**config.mk**
```make
export PLATFORM = ihp-sg13g2
export DESIGN_NAME = mant_shift_norm
export DESIGN_NICKNAME = d
export VERILOG_FILES = /design/src/rtl/mant_shift_norm.sv
export SDC_FILE = /design/constraint.sdc
export NUM_CORES = 1
export LEC_CHECK = 0
export ABC_AREA = 1
export BUFFER_PORTS_ARGS = -buffer_cell sg13g2_buf_2
export CAP_MARGIN = 15
export CELL_PAD_IN_SITES_DETAIL_PLACEMENT = 1
export CELL_PAD_IN_SITES_GLOBAL_PLACEMENT = 1
export CORE_UTILIZATION = 30
export CTS_BUF_LIST = sg13g2_buf_8 sg13g2_buf_16
export CTS_CLUSTER_SIZE = 8
export DETAILED_ROUTE_END_ITERATION = 8
export GPL_TIMING_DRIVEN = 0
export PLACE_DENSITY = 0.68
export REMOVE_ABC_BUFFERS = 1
export SLEW_MARGIN = 40
export SYNTH_ARGS = -nofsm -noshare
export SYNTH_HDL_FRONTEND = slang
export SYNTH_SLANG_ARGS = --single-unit
```
**constraint.sdc**
```tcl
create_clock -name clk -period 1.3 [get_ports clk]
set_input_delay 0.13 -clock clk [delete_from_list [all_inputs] [get_ports clk]]
set_output_delay 0.13 -clock clk [all_outputs]
set_load 0.02 [all_outputs]
```
**src/rtl/mant_shift_norm.sv**
```systemverilog
// ---------------------------------------------------------------------------
// mant_shift_norm
//
// Mantissa shift/normalise unit for the FP adder datapath. A mantissa is
// loaded in parallel, then one of two operations runs to completion under a
// start/busy/done handshake:
//   ALIGN - right shift by align_amt, ORing every bit lost on the right into
//           a sticky flag (exponent alignment).
//   NORM  - left shift until the MSB is set, counting the shifts in norm_cnt
//           (exponent adjust after subtraction).
//
// Build option:
//   MANT_SHIFT_FAST_ALIGN_EN - when defined, ALIGN completes in a single edge
//   through a barrel shifter and the ALIGN state is never entered. When
//   undefined, ALIGN shifts one bit per cycle.
//
// Ports:
//   clk          clock, all state updates on the rising edge
//   rst          synchronous active-low reset (0 = reset)
//   ld           parallel load of par_in (honoured only in IDLE)
//   par_in       mantissa to load
//   start_align  begin ALIGN (honoured only in IDLE)
//   align_amt    right-shift amount, sampled with start_align
//   start_norm   begin NORM (honoured only in IDLE)
//   mant_out     current mantissa register
//   sticky       OR of every bit shifted out on the right since the last ld
//   norm_cnt     left shifts performed by the last NORM
//   busy         high while in ALIGN or NORM
//   done         one-cycle completion pulse
//   zero         mant_out == 0
// ---------------------------------------------------------------------------
module mant_shift_norm #(
    parameter int WIDTH   = 24,
    parameter int SHAMT_W = 5
) (
    input  logic               clk,
    input  logic               rst,
    input  logic               ld,
    input  logic [WIDTH-1:0]   par_in,
    input  logic               start_align,
    input  logic [SHAMT_W-1:0] align_amt,
    input  logic               start_norm,
    output logic [WIDTH-1:0]   mant_out,
    output logic               sticky,
    output logic [SHAMT_W-1:0] norm_cnt,
    output logic               busy,
    output logic               done,
    output logic               zero
);

    localparam logic [1:0] ST_IDLE  = 2'd0;
    localparam logic [1:0] ST_ALIGN = 2'd1;
    localparam logic [1:0] ST_NORM  = 2'd2;
    localparam logic [1:0] ST_DONE  = 2'd3;

    logic [1:0]         state_q, state_d;
    logic [WIDTH-1:0]   mant_q, mant_d;
    logic               sticky_q, sticky_d;
    logic [SHAMT_W-1:0] norm_cnt_q, norm_cnt_d;
    logic [SHAMT_W-1:0] cnt_q, cnt_d;

`ifdef MANT_SHIFT_FAST_ALIGN_EN
    // OR of the bits that the barrel shift drops off the right; an amount at
    // or beyond WIDTH drops every bit.
    logic lost_bits;

    always_comb begin
        lost_bits = 1'b0;
        for (int i = 0; i < WIDTH; i++) begin
            if (i < int'(align_amt)) begin
                lost_bits = lost_bits | mant_q[i];
            end
        end
    end
`endif

    always_comb begin
        state_d    = state_q;
        mant_d     = mant_q;
        sticky_d   = sticky_q;
        norm_cnt_d = norm_cnt_q;
        cnt_d      = cnt_q;

        case (state_q)
            ST_IDLE: begin
                if (ld) begin
                    mant_d     = par_in;
                    sticky_d   = 1'b0;
                    norm_cnt_d = '0;
                end else if (start_align) begin
`ifdef MANT_SHIFT_FAST_ALIGN_EN
                    mant_d   = mant_q >> align_amt;
                    sticky_d = sticky_q | lost_bits;
                    state_d  = ST_DONE;
`else
                    if (align_amt == '0) begin
                        state_d = ST_DONE;
                    end else if (int'(align_amt) >= WIDTH) begin
                        // Everything falls off the right in one go.
                        mant_d   = '0;
                        sticky_d = sticky_q | (|mant_q);
                        state_d  = ST_DONE;
                    end else begin
                        cnt_d   = align_amt;
                        state_d = ST_ALIGN;
                    end
`endif
                end else if (start_norm) begin
                    norm_cnt_d = '0;
                    // Zero can never normalise and an already-set MSB needs
                    // no shifting, so both finish immediately.
                    if ((mant_q == '0) || mant_q[WIDTH-1]) begin
                        state_d = ST_DONE;
                    end else begin
                        state_d = ST_NORM;
                    end
                end
            end

            ST_ALIGN: begin
                mant_d   = {1'b0, mant_q[WIDTH-1:1]};
                sticky_d = sticky_q | mant_q[0];
                cnt_d    = cnt_q - SHAMT_W'(1);
                if (cnt_q == SHAMT_W'(1)) begin
                    state_d = ST_DONE;
                end
            end

            ST_NORM: begin
                mant_d     = {mant_q[WIDTH-2:0], 1'b0};
                norm_cnt_d = norm_cnt_q + SHAMT_W'(1);
                // The bit about to become the MSB is already set, so this is
                // the last shift; this also caps NORM at WIDTH-1 shifts.
                if (mant_q[WIDTH-2]) begin
                    state_d = ST_DONE;
                end
            end

            ST_DONE: begin
                state_d = ST_IDLE;
            end

            default: begin
                state_d = ST_IDLE;
            end
        endcase
    end

    always_ff @(posedge clk) begin
        if (!rst) begin
            state_q    <= ST_IDLE;
            mant_q     <= '0;
            sticky_q   <= 1'b0;
            norm_cnt_q <= '0;
            cnt_q      <= '0;
        end else begin
            state_q    <= state_d;
            mant_q     <= mant_d;
            sticky_q   <= sticky_d;
            norm_cnt_q <= norm_cnt_d;
            cnt_q      <= cnt_d;
        end
    end

    assign mant_out = mant_q;
    assign sticky   = sticky_q;
    assign norm_cnt = norm_cnt_q;
    assign busy     = (state_q == ST_ALIGN) || (state_q == ST_NORM);
    assign done     = (state_q == ST_DONE);
    assign zero     = (mant_q == '0);

endmodule

```
==> results.sh, run 1 <==
export IMPL_avgSynthCellArea_um2=13.7
export IMPL_vias=2454
export IMPL_grt_pass1_vias=2676
export IMPL_use_metal3_pct=11.0
export IMPL_synth_commonest_cells="a21oi_1, nor2_1, dfrbpq_1, nand3_1, a22oi_1"
export IMPL_initialDrtViolationCount=145
export IMPL_ys_seq_elements=37
export IMPL_taps=0
export IMPL_die_area_um2=23600
export IMPL_grtUsagemetal2_pct=16.5
export IMPL_drive_above_1_share_pct=22.8
export IMPL_finalCritPeriodShare_pct=92.8
export IMPL_initial_utilization_pct=30.6
export IMPL_slew_violations=0
export IMPL_hp_start="rst"
export IMPL_drv_cap=0
export IMPL_period_minus_slack_ps=1210
export IMPL_core_area_um2=13800
export IMPL_grt_busiest_layer="Metal2"
export IMPL_synth_seq_area_share_pct=42.8
export IMPL_status="complete, no violations"
export IMPL_final_cell_area_um2=5360
export IMPL_power_density_nw_per_um2=979
export IMPL_postCtsHoldBufs=0
export IMPL_routabilityCongestion=0.508
export IMPL_critPathRequiredTime_ps=1350
export IMPL_holdCritPathClass="primary input to flip-flop"
export IMPL_die_x_um=154
export IMPL_fillerInstances=1065
export IMPL_wl_metal3_um=5180
export IMPL_portBuffers=66
export IMPL_synth_top_area_cell="dfrbpq_1"
export IMPL_rr_startpoint="state_q[0]$_SDFFE_PN0P_"
export IMPL_fmax_ghz=0.829
export IMPL_clk_pin_slew_worst_paths_ps=30
export IMPL_rows=31
export IMPL_viasPerCell=5.64
export IMPL_crit_path_max_fanout=8
export IMPL_dp_hpwl_um=8910
export IMPL_dp_slack_ps=-430
export IMPL_skew_ps=2.75
export IMPL_setup_viol=0
export IMPL_criticalPathCategory="flip-flop to flip-flop"
export IMPL_setup_ws_ps=93.1
export IMPL_place_inst=423
export IMPL_ant_nets=0
export IMPL_clock_sinks=37
export IMPL_antenna_found_initial=0
export IMPL_dpl_cell_area_um2=5060
export IMPL_cts_max_level=3
export IMPL_clock_root_buffer="buf_8"
export IMPL_insertion_delay_ps=170
export IMPL_routed_wl_um=11500
export IMPL_nets=468
export IMPL_io_pins=67
export IMPL_use_metal4_pct=0
export IMPL_cts_tree="built"
export IMPL_ys_warn_count=1
export IMPL_wl_per_cell_um=26.3
export IMPL_fin_cells=435
export IMPL_vdd_drop_max_uv=12800
export IMPL_syn_inst=308
export IMPL_arrival_ps=1250
export IMPL_metal4_length_um=102
export IMPL_gr_usage_all_layers_pct=6.73
export IMPL_synth_main_ff_cell="dfrbpq_1"
export IMPL_dr_pass1_iters=4
export IMPL_finalHoldViolations=0
export IMPL_cp_end_kind="flip-flop"
export IMPL_chipHeight_um=154
export IMPL_grt_max_degree=9
export IMPL_wl_metal2_um=6170
export IMPL_ys_types=24
export IMPL_max_slew_margin_pct=91.7
export IMPL_synthTopCellsByArea="dfrbpq_1, a21oi_1, nor2_1, nand3_1, a22oi_1"
export IMPL_syn_area_um2=4230
export IMPL_p_leak_nw=509
export IMPL_synth_top_area_share_pct=42.8
export IMPL_overflow=0
export IMPL_drv_fanout=0
export IMPL_critPathLaunch="state_q[0]$_SDFFE_PN0P_"
export IMPL_drc=0
export IMPL_max_clock_path_buffers=2
export IMPL_cts_made_buffers=9
export IMPL_diodes=0
export IMPL_area_growth_pct=26.8
export IMPL_yosysMostFrequentCell="a21oi_1"
export IMPL_critPathLaunchType="flip-flop"
export IMPL_max_slew_worst_pin_slew_ps=208
export IMPL_grt_pass1_wl_um=18000
==> stage by stage <==
stage | power [mW] | TNS [ps] | hold slack (ps) | utilization (%)
2_1_floorplan | 3.37 | -1320 | 217 | -
3_3_place_gp | 4.04 | -18580 | 315 | 34.9
3_5_place_dp | 4.28 | -4840 | 319 | 36.5
4_1_cts | 5.25 | 0 | 142 | 38.6
5_1_grt | 5.61 | -7.17 | 159 | 38.8
6_report | 5.25 | 0 | 156 | 38.8
==> state kept, by name, summed over array words and instances (netlist names) <==
signal and flops:
sticky 1, cnt_q 5, norm_cnt 5, state_q 2, mant_out 24
==> area by class of cell <==
class	instances	area [um2]	share of cell area [%]
Clock buffer	9	212	3.96
Multi-Input combinational cell	227	2000	37.3
Timing Repair Buffer	97	894	16.7
Inverter	25	154	2.88
Clock inverter	3	16.3	0.304
Tie cell	37	269	5.01
Sequential cell	37	1810	33.8
==> cell usage in the layout (no fill, tap or decap) <==
cell type  Yosys  routed
buf_2          4      74
a21oi_1       57      57
nor2_1        52      52
tiehi          1      37
dfrbpq_1      37      36
nand3_1       34      34
a22oi_1       26      26
inv_1         22      24
nand2_1       23      22
buf_1          6      19
o21ai_1       17      17
buf_8          7      12
nor3_1         4       4
nor2_2         3       3
inv_2          2       3
nand2_2        2       3
nand4_1        2       2
nand2b_1       2       2
nor2b_1        2       2
inv_8          1       1
a21o_1         1       1
xor2_1         1       1
nor3_2         1       1
buf_4          1       1
dfrbpq_2       0       1
==> worst max-delay path, cell delays in order, from the launching register on <==
cell      delay [ps]
dfrbpq_1         200
inv_2             70
nand4_1          160
nand2_2          100
buf_8            110
buf_2            130
buf_2            160
a21oi_1           50
a21oi_1           80
nor2_1            40
==> kinds of logic (layout without fill, tap and decap cells) <==
group	Yosys count	count (layout)	synth area share [%]
compound gates	101	101	22.8
other cells	1	37	0.172
flops	37	37	42.8
simple gates	125	125	24.1
buf+inv	43	134	9.74
xor+xnor	1	1	0.343
==> final timing paths <==
path                               endpoint  slack, ps  cells past startpoint
setup / recovery  mant_out[11]$_SDFFE_PN0P_         90                      9
hold / removal        cnt_q[2]$_SDFFE_PN0P_        160                      3
setup reg to reg  mant_out[11]$_SDFFE_PN0P_         90                      9
hold reg to reg    norm_cnt[3]$_SDFFE_PN0P_        320                      2
==> power breakdown <==
group / internal, mW / switching (mW)
Combinational: 0.794 / 1.38
Clock: 0.515 / 0.321
Sequential: 1.98 / 0.259
==> timing repair <==
action / CTS / global route
gates resized for setup: 14 / 7
setup buffers: 0 / 2
endpoints found under the hold margin: 0 / 0
endpoints found under the setup margin: 31 / 22
==> per-layer routing <==
layer,share of wire [%],vias to the layer above
Metal1,-,1316
Metal2,54,1112
Metal3,45,26
Metal4,0.89,0
Metal5,0,-
Power figures use the tool's default switching activity.
==> inputs of run 2 (changes only) <==
--- a/config.mk
+++ b/config.mk
@@ -8,14 +8,12 @@
 export ABC_AREA = 1
 export BUFFER_PORTS_ARGS = -buffer_cell sg13g2_buf_2
 export CAP_MARGIN = 15
-export CELL_PAD_IN_SITES_DETAIL_PLACEMENT = 1
-export CELL_PAD_IN_SITES_GLOBAL_PLACEMENT = 1
 export CORE_UTILIZATION = 30
 export CTS_BUF_LIST = sg13g2_buf_8 sg13g2_buf_16
 export CTS_CLUSTER_SIZE = 8
 export DETAILED_ROUTE_END_ITERATION = 8
 export GPL_TIMING_DRIVEN = 0
-export PLACE_DENSITY = 0.68
+export PLACE_DENSITY = 0.56
 export REMOVE_ABC_BUFFERS = 1
 export SLEW_MARGIN = 40
 export SYNTH_ARGS = -nofsm -noshare
==> results.sh, run 2 (synthesized netlist as in run 1, its figures left out) <==
export IMPL_status="complete, no violations"
export IMPL_portBuffers=66
export IMPL_initialDrtViolationCount=113
export IMPL_critPathRequiredTime_ps=1350
export IMPL_crit_path_top_delay_cell="dfrbpq_2"
export IMPL_diodes=0
export IMPL_crit_chain="inv_8 -> nor2_2 -> buf_1 -> buf_1 -> buf_1 -> a22oi_1 -> a21oi_1 -> a21oi_1 -> nor2_1"
export IMPL_dr_pass1_iters=4
export IMPL_grt_pass1_vias=2524
export IMPL_arrival_ps=1250
export IMPL_slew_violations=0
export IMPL_setup_ws_ps=97.0
export IMPL_core_area_um2=13800
export IMPL_drive_above_1_share_pct=22.9
export IMPL_finalCritPeriodShare_pct=92.5
export IMPL_power_density_nw_per_um2=958
export IMPL_die_x_um=154
export IMPL_ant_nets=0
export IMPL_skew_ps=4.98
export IMPL_cts_tree="built"
export IMPL_layout_commonest_cell="buf_2"
export IMPL_grt_pass1_wl_um=16100
export IMPL_vias=2436
export IMPL_ff2ff_path_depth=9
export IMPL_r2r_end="mant_out[10]$_SDFFE_PN0P_"
export IMPL_initial_utilization_pct=30.6
export IMPL_vdd_drop_max_uv=10200
export IMPL_p_switching_mw=1.89
export IMPL_period_minus_slack_ps=1200
export IMPL_cts_max_level=3
export IMPL_nets=469
export IMPL_routabilityCongestion=0.510
export IMPL_insertion_delay_ps=180
export IMPL_io_pins=67
export IMPL_fmax_ghz=0.831
export IMPL_gr_usage_all_layers_pct=6.10
export IMPL_clockPowerShare_pct=16.5
export IMPL_clock_sinks=37
export IMPL_routed_wl_um=10300
export IMPL_crit_family="buffers and inverters"
export IMPL_setup_viol=0
export IMPL_dp_slack_ps=-313
export IMPL_die_area_um2=23600
export IMPL_r2r_slack_ps=100
export IMPL_swShare_pct=36.9
export IMPL_overflow=0
export IMPL_crit_path_max_fanout=8
export IMPL_dp_hpwl_um=8000
export IMPL_drc=0
export IMPL_mostFrequentLayoutCells="buf_2, a21oi_1, nor2_1"
export IMPL_cpMostUsedCell="buf_1"
export IMPL_max_clock_path_buffers=2
export IMPL_rr_startpoint="state_q[1]$_SDFFE_PN0P_"
export IMPL_grt_max_degree=9
export IMPL_max_slew_margin_pct=91.7
export IMPL_rsz0062_at_grt="false"
export IMPL_p_leak_nw=551
export IMPL_power_frac_comb_pct=39.9
export IMPL_wl_metal2_um=5060
export IMPL_drv_cap=0
export IMPL_final_cell_area_um2=5340
export IMPL_clock_root_buffer="buf_8"
export IMPL_finalSetupTns_ps=0
export IMPL_holdCritPathClass="primary input to flip-flop"
export IMPL_largest_reg_flops=24
export IMPL_path_buf_inv=4
export IMPL_clk_pin_slew_worst_paths_ps=30
export IMPL_hp_start="rst"
export IMPL_antenna_found_initial=0
export IMPL_fillerInstances=918
export IMPL_drv_fanout=0
export IMPL_taps=0
export IMPL_final_core_util_pct=38.6
export IMPL_slowest_delay_ps=240
export IMPL_timing_hold_ws_ps=141
export IMPL_postCtsHoldBufs=0
export IMPL_pwr_share_seq_pct=43.7
export IMPL_whs_path_depth=3
export IMPL_area_growth_pct=26.2
export IMPL_criticalPathCategory="flip-flop to flip-flop"
export IMPL_wl_per_cell_um=23.6
export IMPL_p_int_mw=3.23
export IMPL_cp_end_kind="flip-flop"
export IMPL_max_slew_worst_pin_slew_ps=208
export IMPL_finalHoldViolations=0
export IMPL_metal4_length_um=149
export IMPL_dpl_cell_area_um2=5060
export IMPL_critPathLaunchType="flip-flop"
export IMPL_wl_metal3_um=5080
export IMPL_cts_made_buffers=9
export IMPL_whs_endpoint="cnt_q[2]$_SDFFE_PN0P_"
export IMPL_rows=31
export IMPL_viasPerCell=5.59
export IMPL_chipHeight_um=154
[run 2: changes by cell type in the layout (fill, tap and decap cells not counted)]
cell	before	now
buf_8	12	9
buf_4	1	3
buf_2	74	76
[run 2: area by class of cell]
type                            count  area [um2]  area share [%]
Clock buffer                        9         212            3.98
Clock inverter                      3        16.3           0.306
Inverter                           25         154            2.89
Multi-Input combinational cell    227        2000            37.5
Sequential cell                    37        1810            34.0
Tie cell                           37         269            5.03
Timing Repair Buffer               98         871            16.3
[run 2: metrics by stage]
step	power [mW]	cells
CTS	5.08	437
detailed placement	4.19	424
floorplan	3.37	326
global route	5.47	436
finish	5.11	436
global placement	4.00	392
[run 2: power groups by stage]
stage,sequential [mW],clock (mW),combinational (mW)
detailed placement,2.25,0,1.95
CTS,2.24,0.864,1.98
global route,2.28,0.912,2.28
global placement,2.24,0,1.76
finish,2.23,0.841,2.04
floorplan,2.29,0,1.08
[run 2: timing repair]
item,CTS,global route
endpoints found under the setup margin,24,28
gates resized for setup,7,12
setup buffers,2,1
pin swaps,1,1
[run 2: how the worst max path moves through the flow]
| stage | start | to | slack (ps) | depth (start not counted) |
|---|---|---|---|---|
| after global routing | state_q[1]$_SDFFE_PN0P_ | mant_out[16]$_SDFFE_PN0P_ | 3 | 9 |
| after global placement | ld | mant_out[23]$_SDFFE_PN0P_ | -650 | 7 |
| final | state_q[1]$_SDFFE_PN0P_ | mant_out[10]$_SDFFE_PN0P_ | 100 | 9 |
| after floorplan | state_q[1]$_SDFFE_PN0P_ | mant_out[0]$_SDFFE_PN0P_ | -100 | 6 |
| after detailed placement | ld | mant_out[12]$_SDFFE_PN0P_ | -310 | 12 |
| after CTS | state_q[0]$_SDFFE_PN0P_ | busy | 10 | 8 |
[run 2: layer usage]
metal / vias to the layer above / track usage (%) / share of wire (%)
Metal3: 36 / 10.5 / 49
Metal5: - / 0 / 0
Metal2: 1083 / 14.2 / 49
Metal4: 0 / 0.0194 / 1.4
Metal1: 1317 / - / -
[run 2: worst reg2reg max path: stages (launching register included)]
cell and delay (ps):
dfrbpq_2 240, inv_8 40, nor2_2 80, buf_1 110, buf_1 120, buf_1 200, a22oi_1 120, a21oi_1 90
a21oi_1 50, nor2_1 60
